`src/rtl/zext_accum_ctrl_pkg.sv`:
```
// Shared definitions for the zero-extending block accumulator:
// controller state encoding and the extended-sample width.
package zext_accum_ctrl_pkg;

  localparam int EXT_W = 3;

  typedef enum logic [1:0] {
    ST_IDLE  = 2'd0,
    ST_ACCUM = 2'd1,
    ST_DONE  = 2'd2
  } state_t;

endpackage

```
`src/rtl/zext_accum_ctrl_zext.sv`:
```
// ZeroExtend2to3: widens an unsigned 2-bit sample to the extended-sample width.
module ZeroExtend2to3
  import zext_accum_ctrl_pkg::*;
(
  input  logic [1:0]       din_i,
  output logic [EXT_W-1:0] dout_o
);

  assign dout_o = {1'b0, din_i};

endmodule

```
`src/rtl/zext_accum_ctrl.sv`:
```
// Accumulates COUNT zero-extended 2-bit samples per start request and
// presents the modulo-2^SUM_W sum on a valid/ready output handshake.
module zext_accum_ctrl
  import zext_accum_ctrl_pkg::*;
#(
  parameter int COUNT = 4,
  parameter int SUM_W = 5
) (
  input  logic             clk,
  input  logic             rst,
  input  logic             start,
  input  logic             in_valid,
  output logic             in_ready,
  input  logic [1:0]       in_data,
  output logic             out_valid,
  input  logic             out_ready,
  output logic [SUM_W-1:0] out_sum,
  output logic             busy
);

  localparam int CNT_W = $clog2(COUNT + 1);
  localparam logic [CNT_W-1:0] LAST = CNT_W'(COUNT - 1);

  state_t           state_q, state_d;
  logic [SUM_W-1:0] acc_q, acc_d;
  logic [SUM_W-1:0] sum_q, sum_d;
  logic [CNT_W-1:0] cnt_q, cnt_d;
  logic [EXT_W-1:0] ext;
  logic [SUM_W-1:0] acc_add;
  logic             accept;

  ZeroExtend2to3 u_zext (
    .din_i  (in_data),
    .dout_o (ext)
  );

  // Handshake outputs decode registered state only; no path from in_valid.
  assign in_ready  = (state_q == ST_ACCUM);
  assign out_valid = (state_q == ST_DONE);
  assign busy      = (state_q != ST_IDLE);
  assign out_sum   = sum_q;

  assign accept  = in_ready & in_valid;
  assign acc_add = acc_q + SUM_W'(ext);

  always_comb begin
    state_d = state_q;
    acc_d   = acc_q;
    cnt_d   = cnt_q;
    sum_d   = sum_q;
    case (state_q)
      ST_IDLE: begin
        if (start) begin
          acc_d   = '0;
          cnt_d   = '0;
          state_d = ST_ACCUM;
        end
      end
      ST_ACCUM: begin
        if (accept) begin
          acc_d = acc_add;
          cnt_d = cnt_q + 1'b1;
          // Final sample: latch the sum including it and stop accepting.
          if (cnt_q == LAST) begin
            sum_d   = acc_add;
            state_d = ST_DONE;
          end
        end
      end
      ST_DONE: begin
        if (out_ready) state_d = ST_IDLE;
      end
      default: state_d = ST_IDLE;
    endcase
  end

  always_ff @(posedge clk) begin
    if (rst) begin
      state_q <= ST_IDLE;
      acc_q   <= '0;
      cnt_q   <= '0;
      sum_q   <= '0;
    end else begin
      state_q <= state_d;
      acc_q   <= acc_d;
      cnt_q   <= cnt_d;
      sum_q   <= sum_d;
    end
  end

endmodule

```
`config.mk`:
```
export PLATFORM = ihp-sg13g2
export DESIGN_NAME = zext_accum_ctrl
export DESIGN_NICKNAME = d
export VERILOG_FILES = /design/src/rtl/zext_accum_ctrl_pkg.sv /design/src/rtl/zext_accum_ctrl_zext.sv /design/src/rtl/zext_accum_ctrl.sv
export SDC_FILE = /design/constraint.sdc
export NUM_CORES = 1
export LEC_CHECK = 0
export ABC_AREA = 1
export BUFFER_PORTS_ARGS = -buffer_cell sg13g2_buf_2
export CAP_MARGIN = 0
export CELL_PAD_IN_SITES_DETAIL_PLACEMENT = 0
export CELL_PAD_IN_SITES_GLOBAL_PLACEMENT = 1
export CORE_MARGIN = 20
export CORE_UTILIZATION = 32
export CTS_CLUSTER_DIAMETER = 100
export DETAILED_ROUTE_END_ITERATION = 10
export PLACE_DENSITY = 0.63
export SETUP_SLACK_MARGIN = 0.05
export SKIP_CTS_REPAIR_TIMING = 1
export SLEW_MARGIN = 0
export SYNTH_ARGS = -nofsm -noshare
export SYNTH_HDL_FRONTEND = slang
export SYNTH_SLANG_ARGS = --single-unit
```
`constraint.sdc`:
```
create_clock -name clk -period 2.15 [get_ports clk]
set_clock_uncertainty 0.1 [all_clocks]
set_input_delay 0.43 -clock clk [delete_from_list [all_inputs] [get_ports clk]]
set_output_delay 0.43 -clock clk [all_outputs]
set_load 0.1 [all_outputs]
```
After elaboration in Yosys (flattened, before gate mapping) --
Cells that the tools add are included.
Storage, ports and cells: bits in registers 15, input port bits 7
Cells by class: equal/unequal tests 7, add/subtract/negate cells 2, reduce and logical (&&, ||, !) cells 6, bitwise gates (word level) 1, muxes and demuxes 11
Operator list (number):
- $mux 5 | 2
- $pmux 5 s2 | 1
- $mux 2 | 4
- $mux 3 | 2
- $ne 2x1->1 const B | 3
- $pmux 2 s3 | 1
- $pmux 3 s2 | 1
- $reduce_and 3->1 | 2
- $add 5x2->5 | 1
- $reduce_and 4->1 | 1
- $reduce_bool 2->1 | 2
- $add 3x1->3 const B | 1
- $eq 3x2->1 const B | 1
- $eq 2x1->1 const B | 1
- $eq 2x2->1 const B | 1
- $logic_not 2->1 | 1
- $ne 2x2->1 const B | 1
- $and 1x1->1 | 1

Logic depth before layout (Yosys ltp) --
Gate-level depths: netlist of the first run.
depth in word-level cells 4, depth in mapped cells 9, depth with buffers taken out 9

By module --
From an unflattened synthesis of the first run, not the netlist that was laid out.
Second synthesis, totals: cell total of the unflattened synthesis 98, area total of the unflattened synthesis 1467.8 um^2
By module, submodules not included:
- zext_accum_ctrl | instances 1, seq. area each 734.8 um^2, area each 1438.8 um^2, cells an instance 94
- ZeroExtend2to3 | instances 1, seq. area each 0.0 um^2, area each 29.0 um^2, cells an instance 4

Worst setup path after synthesis of the first run --
OpenSTA, ideal clock, no wires.
path kind register to output, from register state_q[1], to output out_valid, path slack 0.751 ns, buffers on the path 0, stages on the path, launching flop included 2, data arrival time 0.869 ns, cells stage by stage dfrbpq_1 nor2b_1
Between the ends: cells in the longest elaborated chain, start to end 1
RTL lines:
- start: declaration | RTL line zext_accum_ctrl.sv:24 | state_t state_q, state_d;
- start signal: assignment | RTL line zext_accum_ctrl.sv:84 | state_q <= state_d;
- $eq 2x2->1 | RTL line zext_accum_ctrl.sv:39 | assign out_valid = (state_q == ST_DONE);
- end: declaration | RTL line zext_accum_ctrl.sv:15 | output logic out_valid,
No other way between the ends.

Final worst setup path of the first run --
Same ends and word-level chain as after synthesis.

==> results of run 1 <==
==> worst paths after layout <==
| kind | end | startpoint | slack (ps) |
|---|---|---|---|
| worst max-delay path | out_valid | state_q[1] | 850 |
| worst max register to register | acc_q[4] | acc_q[0] | 1050 |
| worst min register to register | out_sum[0] | out_sum[0] | 200 |
| worst min-delay path | out_sum[0] | out_sum[0] | 200 |
==> through the flow <==
step / power [mW] / instances / instance area, sq um / utilization
3_3_place_gp: 0.436 / 120 / 1610 / 0.408
4_1_cts: 0.551 / 126 / 1660 / 0.420
3_5_place_dp: 0.436 / 120 / 1610 / 0.408
6_report: 0.546 / 126 / 1660 / 0.420
5_1_grt: 0.572 / 126 / 1660 / 0.420
2_1_floorplan: 0.422 / 106 / 1480 / -
==> where the power goes <==
group          switching [mW]  internal [mW]
Sequential            0.00226          0.381
Combinational          0.0328         0.0128
Clock                  0.0690         0.0474
==> logic make-up after synthesis <==
logic type / share of synthesized area
flip-flops: 0.532
XOR/XNOR: 0.0315
buffers and inverters: 0.0539
other: 0.00526
AO/OA/AOI/OAI: 0.164
AND/OR/NAND/NOR: 0.213
==> cells in the final DEF, fill, tap and decap left out <==
cell type / count
sg13g2_a21o_1: 1
sg13g2_nand2_1: 16
sg13g2_nand4_1: 1
sg13g2_nand3_1: 2
sg13g2_tiehi: 15
sg13g2_a21oi_1: 12
sg13g2_nand2_2: 2
sg13g2_a21oi_2: 1
sg13g2_xor2_1: 3
sg13g2_o21ai_1: 10
sg13g2_buf_2: 19
sg13g2_inv_2: 2
sg13g2_nand2b_1: 3
sg13g2_nor2b_1: 3
sg13g2_nor2_1: 7
sg13g2_inv_1: 12
sg13g2_dfrbpq_1: 15
sg13g2_nor2_2: 2
==> flip-flops by register name, indices dropped and copies added (netlist names) <==
name,cells
acc_q,5
out_sum,5
cnt_q,3
state_q,2
==> per-layer routing <==
metal	part of all wire	up-vias	routed length, um	GRT usage
Metal5	0	-	0	0
Metal4	0.0095	0	23	0
Metal3	0.42	4	1010	0.0549
Metal2	0.57	255	1390	0.0955
Metal1	-	362	-	-
==> layout make-up <==
cell class,instances,area share
tie cells,15,0.0656
clock buffers,5,0.0273
clock inverters,1,0.00328
flip-flops and latches,15,0.443
inverters,13,0.0448
repair buffers,14,0.0765
multi-input cells,63,0.340
==> critical path, delay by kind of cell (launching register included) <==
| kind | cells | cell delay, ps |
|---|---|---|
| buffers and inverters | 1 | 230 |
| AND/OR/NAND/NOR | 1 | 140 |
| flip-flops | 1 | 220 |
==> results list, run 1 <==
* Result of the run: completed
- Min Tclk post-route: 1300 ps
* Total routing usage reported by global routing: 0.0362
* Post-Route Setup TNS: 0 ps
- The setup path with the least slack is of type flip-flop to output pin.
- Number of fill cells in the layout: 265
- Dividing the detail-routed via count by the number of cells gives 4.93.
- Wire length of the first global-routing pass: 4130 um
* Seq cells post-synth: 15
* Number of endpoints failing setup at the final stage: 0
- For this design the ratio of total power to cell area is ~330 nW/um^2.
* Vias in the first global route: 665
* Final Cycle Share: 0.607
- GP Congestion: ~0.48
- Summed over all layers, the global routing overflow is 0.
- Cell depth of the worst min-delay path: 2
* TritonRoute pass-1 iters: 3
- Seq/Total Area, Yosys: 0.532
* ANT nets after route: 0
* Diode insertion count for antenna repair: 0
* IO Port Bufs: 14
- The worst setup path is launched from a flip-flop.
* Die outline area: 11200 sq um
- The floorplan has 16 rows.
* Master of the slowest instance on the critical path: sg13g2_buf_2
* Die height: 106 um
- Clock tree synthesis inserted a total of 5 buffers.
- In the synthesized netlist, the number of instances is 92.
- In the routed design, unresolved DRC markers number 0.
* Number of design-rule violations left by the first detailed-router iteration: 55
- Counting instances in the post-synthesis netlist gives the leading cell types as sg13g2_nand2_1 (16), sg13g2_dfrbpq_1 (15), sg13g2_a21oi_1 (12).
- Yosys top cell by area: sg13g2_dfrbpq_1
- Number of maximum-capacitance violations: 0
* Logic depth of the worst register-to-register path: 7
- The number of hold-slack violations in the final timing report is 0.
- Critical path's largest stage delay: 230 ps
* Total number of nets in the final design: 134
- Across the VDD grid, the largest voltage drop is 0.00133 V.
* Library cell with the highest instance count after synthesis: sg13g2_nand2_1
* Die Span X: 106 um
- Multi-input gate area: 564 sq um
- Post-Synthesis Cell Area: around 1400 sq um
- The number of max-slew violations in the final report came to 0.
* Clock tree from TritonCTS: built
- Yosys warning count: 1
- Entering global routing, the biggest net connects 9 pins.
* Worst-path fanout max: 4
- STA classifies the critical path endpoint as an output pin.
- Max Fclk: approximately 0.77 GHz
- Share of layout cells above drive strength 1: 0.206
- Each instance of the synthesized netlist takes up on average approximately 15 sq um.
- Area contributors post-synth: sg13g2_dfrbpq_1 (53%), sg13g2_nand2_1 (8.4%), sg13g2_a21oi_1 (7.9%)
* Final setup slack of the worst path: 846 ps
- The clock tree synthesis step divided the H-tree into 2 levels.
* Prevailing post-synth register cell: sg13g2_dfrbpq_1
- Setup repair after global routing left no endpoint under its margin.
- The clock passes through at most 2 buffers.
- The share of synthesized area in the top cell type comes to 0.532.
- At the worst endpoint, the required time is 1620 ps.
- Prior to clock tree synthesis, the placed netlist has a worst setup slack of 786 ps.
* Cell-by-cell listing of the critical path: nor2b_1, buf_2
* Area taken by flip-flops and latches: about 730 sq um
* Class of the most critical hold timing path: flip-flop to flip-flop
- Ports: 15
- Placeable core area: 3950 sq um
- Synthesis instantiated 17 different standard cells from the library.
* Standby leakage power: ~140 nW
- The cell sitting at the root of the clock tree is a sg13g2_buf_2.
- Clock transition at the registers of the reported paths: 50 ps
- Final wirelength: about 2400 um
- Worst slack on hold paths: 202 ps
- In this run the tightest slew margin relative to its limit is 0.913.
* Effective utilization at floorplan: 0.350
- After detailed routing, the average wire length per cell comes to ~19 um.
- TAP cells: 0
* Pins over their fanout limit: 0
- Worst-Margin Slew: 218 ps
- Arrival time of data at the critical path endpoint: just under 800 ps
- The area growth from synthesis to layout is 20.2%.
- Worst-skew pair later-pin latency: 190 ps
* DP HPWL: between 1500 and 2000 um
* Initial antenna violation count: 0
- Total number of vias: between 600 and 700
- Clock tree synthesis found a total of 15 sinks.
No activity file was read; power rests on OpenSTA's default activity.
==> run 2, diff against run 1 <==
Settings changed: PLACE_DENSITY 0.63 to 0.66.
Clock period 2.15 ns to 1.14 ns, I/O delays scaled along.
==> run 2 against run 1 <==
  * Count of clock-buffer cells in the layout did not move
  * Register-to-register slack got worse by 930 ps
  * Core utilization rose by 3.2 points
  * Non-clock buffer count rose by 10
  * Final cell count rose by 7.9%
  * Flip-flop and latch count did not move
  * Critical path depth rose by 1
  * Final area rose by 7.5%
  * Clock power rose by 84%
==> results list, run 2 (synthesis gave the netlist of run 1 again) <==
- Detailed-routing wirelength on Metal2: 1380 um
* Max Fclk: approximately 0.97 GHz
* DP HPWL: approximately 1800 um
- The largest single stage delay on the critical path is 200 ps.
* Class of the most critical hold timing path: input pin to flip-flop
- Type of destination of the critical path: output pin
* Area taken by flip-flops and latches: 740 sq um
- The number of antenna violations at the first check in global routing is 0.
- Number of clock sinks: 15
- Drt via density: 4.94
* Routed length per instance: 18.3 um
- The number of cells on the worst reg-to-reg path is 9.
- Launch point of the critical path: state_q[0]
- TritonCTS built the clock tree.
- The via count of the first global-routing pass came to 699.
- Clock transition at the registers of the reported paths: 50 ps
- After detailed routing, the Metal3 layer carries 1080 um of wire.
- 15 I/O pins were placed.
- Final wirelength: 2490 um
- The critical path is of the flip-flop to output pin type.
- Dividing the final minimum period by the clock period gives 0.903.
* H-tree depth: 2
- Number of buffers created by CTS: 5
- After routing the design area is 1790 sq um.
* Worst-Margin Slew: 216 ps
- The signal on the critical path passes through inv_2, nor2_2, buf_4.
- End of the critical path: in_ready
* Multi-input gate area: 586 sq um
- Metal4 routed WL: ~19 um
- The detailed router finished its first iteration with 40 violations.
- Non-filler instance count after layout: approximately 140
* Maximum number of pins on one net before global-route repair: 9
- Number of cells after detailed placement: 122
- Pins over their fanout limit: 0
- During placement, the flow inserted port buffers numbering 14.
- The tool flagged a number of max-cap violations equal to 0.
* Total number of vias: 672
* Number of fill cells in the layout: 263
- Number of DRC violations after detailed routing: 0
- The clock passes through at most 2 buffers.
- Die Span X: 106 um
- Once placement finished, the instance area stood at 1640 sq um.
- Master of the slowest instance on the critical path: sg13g2_dfrbpq_2
* Worst slack at placement: -12.0 ps
- Min Tclk post-route: 1030 ps
* Root Buffer: sg13g2_buf_2
- The number of hold-slack violations in the final timing report came to 0.
- For the worst-skew pair, the clock arrives at the later sink with an insertion delay of around 180 ps.
- Final setup slack of the worst path: 111 ps
* Total routing usage reported by global routing: 0.0350
* Most common cell after layout, fill and taps aside: sg13g2_buf_2
* Element type at the critical path start: flip-flop
- The kind of cell with the highest combined delay along the critical path is buffers and inverters.
* Number of slew-limit violations in the final report: 0
- The first global-routing pass estimated 4010 um of wire.
* Share of layout cells above drive strength 1: 0.279
* Req. time, crit path: just over 800 ps
* Area delta synth->final: 29.3%
* TAP cells: 0
- The count of nets left with antenna violations once routing finished came out at 0.
- Worst-path fanout max: 4
- Worst R2R End: cnt_q[1]
* Instance count on the critical path: 3
- The congestion estimate from routability-driven global placement came to 0.473.
- For the worst setup path, the data arrival time is 700 ps.
* Die height: around 110 um
- Power density over the cells: 583 nW/um^2
- TritonRoute pass-1 iters: 4
* Commonest non-fill, non-tap cells in the layout: sg13g2_buf_2 (18), sg13g2_nand2_1 (15), sg13g2_tiehi (15)
- Die outline area: roughly 11000 sq um
* Post-layout total power: approximately 1.0 mW
- The total overflow left after global routing is 0.
- Measured against its own limit, the worst slew margin works out to 0.914.
- Reg-to-reg startpoint: state_q[0]
- Together, buffers and inverters on the worst path number 2.
* Diode insertion count for antenna repair: 0
- Number of endpoints failing setup at the final stage: 0
- Setup repair after global routing could not meet its margin everywhere.
- In this run the static leakage power is 138 nW.
- In the final design database the tool counted 144 nets.
* Register-to-register setup slack: between 100 and 150 ps
- Effective utilization at floorplan: 0.350
* Peak supply drop: approximately 0.0018 V
- Placeable core area: slightly below 4000 sq um
- The floorplan has 16 rows.
* Result of the run: completed
-- run 2: how the worst min path moves through the flow --
stage / endpoint / cells after the start / startpoint / slack (ps)
final: acc_q[4] / 2 / rst / 130
after global routing: acc_q[4] / 2 / rst / 120
after CTS: acc_q[4] / 2 / rst / 130
after detailed placement: out_sum[0] / 2 / out_sum[0] / 180
after global placement: out_sum[0] / 2 / out_sum[0] / 180
after floorplan: cnt_q[2] / 2 / cnt_q[2] / 170
-- run 2: layer usage --
layer | vias to the layer above | part of all wire | global-route usage
Metal5 | - | 0 | 0
Metal1 | 379 | - | -
Metal2 | 286 | 0.56 | 0.0905
Metal3 | 7 | 0.44 | 0.0542
Metal4 | 0 | 0.0076 | 0
-- run 2: per-stage QoR --
step	util	TNS, ps	hold slack [ps]
6_report	0.452	0	132
5_1_grt	0.452	0	122
4_1_cts	0.429	0	127
3_5_place_dp	0.416	-12.0	182
3_3_place_gp	0.416	0	182
2_1_floorplan	-	-1500	173
-- run 2: final cells by class --
type / count / share of cell area
sequential: 15 / 0.415
tie: 15 / 0.0610
clock inverter: 1 / 0.00305
timing repair buffer: 24 / 0.123
multi-input combinational: 63 / 0.328
clock buffer: 5 / 0.0254
inverter: 13 / 0.0447
-- run 2: report_power, final --
| part | total, mW | internal, mW | switching, mW |
|---|---|---|---|
| combinational | 0.101 | 0.0335 | 0.0680 |
| clock | 0.214 | 0.0894 | 0.124 |
| sequential | 0.726 | 0.721 | 0.00439 |
==> run 3, diff against run 2 <==
Settings changed: MAX_ROUTING_LAYER set to Metal4.
==> run 3 against run 2 <==
  * Count of clock-buffer cells in the layout is the same
  * Setup slack lost 0.51 ps
  * Global-route usage grew 1.4 points
  * Highest routed layer unchanged
  * Final cell count is the same
  * Largest cell class unchanged
  * Critical endpoint unchanged
  * First-iteration DRC count shrank 23%
  * Register-to-register slack is essentially flat
  * Largest power group unchanged
  * Final area is the same
==> results list, run 3 (synthesis gave the netlist of run 1 again) <==
* Result of the run: completed
* Max Fclk: 0.971 GHz
* Unrepaired setup endpoints after global routing: yes
* Worst-path fanout max: 4
* GP Congestion: 0.580
- The first global-routing pass estimated 4010 um of wire.
- The via count of the first global-routing pass came to 707.
* Total number of vias: 661
* Worst R2R End: cnt_q[1]
* Pins over their fanout limit: 0
- Ports: 15
- Share of layout cells above drive strength 1: 0.279
- Number of design-rule violations left by the first detailed-router iteration: 31
- The die covers 11200 sq um.
- For the worst flop-to-flop path, the logic depth is 9.
* Number of maximum-capacitance violations: 0
* Final wirelength: ~2500 um
- IR analysis of the VDD net gives a maximum drop of 0.00175 V.
- Number of fill cells in the layout: between 200 and 300
- In this run the tightest slew margin relative to its limit is 0.914.
* Die height: 106 um
- The worst setup path is launched from a flip-flop.
- Leaving out fill and tap cells, the most frequent cell in the layout is sg13g2_buf_2.
- The number of antenna violations at the first check in global routing was 0.
* H-tree depth: 2
- Register-to-register setup slack: 130 ps
* Area delta synth->final: 29.3%
- Overflow after GRT: 0
- Largest buffer count on any clock path: 2
- Commonest non-fill, non-tap cells in the layout: sg13g2_buf_2 (18), sg13g2_nand2_1 (15), sg13g2_tiehi (15)
- The number of hold-slack violations in the final timing report came to 0.
* Effective utilization at floorplan: 0.350
- Die Span X: 106 um
* DP HPWL: approximately 1800 um
- Setup violations remaining at the end of the flow were counted as 0.
* IO Port Bufs: 14
- TritonRoute pass-1 iters: 4
* Cell depth of the worst min-delay path: 2
- In the routed design, unresolved DRC markers number 0.
- ANT nets after route: 0
* Drt via density: 4.86
- For the worst setup path, the data arrival time is 700 ps.
* Multi-input gate area: approximately 590 sq um
- The worst setup path is captured at an output pin.
- Dividing total power by cell area gives a power density of 583 nW/um^2.
- TAP cells: 0
- Diode insertion count for antenna repair: 0
- Min Tclk post-route: 1030 ps
- Row generation in the floorplan step produced 16 rows.
* Critical path class: flip-flop to output pin
- In this run the worst hold path is classified as input pin to flip-flop.
* Worst-skew pair later-pin latency: 180 ps
* Req. time, crit path: 810 ps
* Number of cells after detailed placement: 122
* Maximum number of pins on one net before global-route repair: 9
- The final layout contains approximately 140 nets.
* Hold-critical path endpoint: acc_q[4]
- CTS saw 15 sinks.
- The worst register-to-register path begins at state_q[0].
- Clock transition at the registers of the reported paths: 50 ps
- Of the available clock period, the critical path in the final layout requires 0.903.
- Clock tree from TritonCTS: built
- Buffers inserted during clock tree synthesis total 5.
* Worst slack on hold paths: 130 ps
- The total area inside the core boundary comes to 3950 sq um.
* Non-filler instance count after layout: 136
- Worst-Margin Slew: approximately 220 ps
- Standby leakage power: around 140 nW
- Dividing the detail-routed wire length by the instance count gives between 15 and 20 um.
* Number of slew-limit violations in the final report: 0
- Registers take 740 sq um.
- In this run the most critical hold path is launched from rst.
* Root Buffer: sg13g2_buf_2
* Total routing usage reported by global routing: 0.0489
[run 3: final cells by class]
| class | count | share of cell area |
|---|---|---|
| Inverter | 13 | 0.0447 |
| Multi-Input combinational cell | 63 | 0.328 |
| Clock inverter | 1 | 0.00305 |
| Tie cell | 15 | 0.0610 |
| Clock buffer | 5 | 0.0254 |
| Sequential cell | 15 | 0.415 |
| Timing Repair Buffer | 24 | 0.123 |
[run 3: critical path, cell delays in order (launching register included)]
cell and delay (ps):
sg13g2_dfrbpq_2 200, sg13g2_inv_2 30, sg13g2_nor2_2 90, sg13g2_buf_4 190
[run 3: per-layer routing]
layer,GRT usage,wire length [um],vias up,part of all wire
Metal5,-,0,-,0
Metal2,0.0905,1410,278,0.57
Metal4,0,18,0,0.0072
Metal3,0.0542,1070,5,0.43
Metal1,-,-,378,-
[run 3: worst max path at each step]
stage / from / endpoint / slack [ps] / cells past startpoint
final: state_q[0] / in_ready / 110 / 3
after global routing: state_q[0] / cnt_q[1] / 20 / 9
after CTS: state_q[0] / in_ready / 30 / 3
after detailed placement: in_data[0] / acc_q[4] / -10 / 7
after global placement: in_data[0] / acc_q[4] / 30 / 7
after floorplan: state_q[0] / cnt_q[1] / -150 / 9
[run 3: report_power, final]
| group | internal (mW) | switching [mW] |
|---|---|---|
| clock network | 0.0894 | 0.125 |
| registers | 0.721 | 0.00443 |
| logic | 0.0335 | 0.0679 |
[run 3: through the flow]
stage	total power [mW]	instance area, sq um	util	setup TNS [ps]	setup slack, ps
after floorplan	0.800	1500	-	-1500	-152
after global placement	0.825	1640	0.416	0	25.6
after detailed placement	0.826	1640	0.416	-12.0	-12.0
after CTS	1.04	1690	0.429	0	31.4
after global routing	1.09	1790	0.452	0	16.0
final	1.04	1790	0.452	0	110
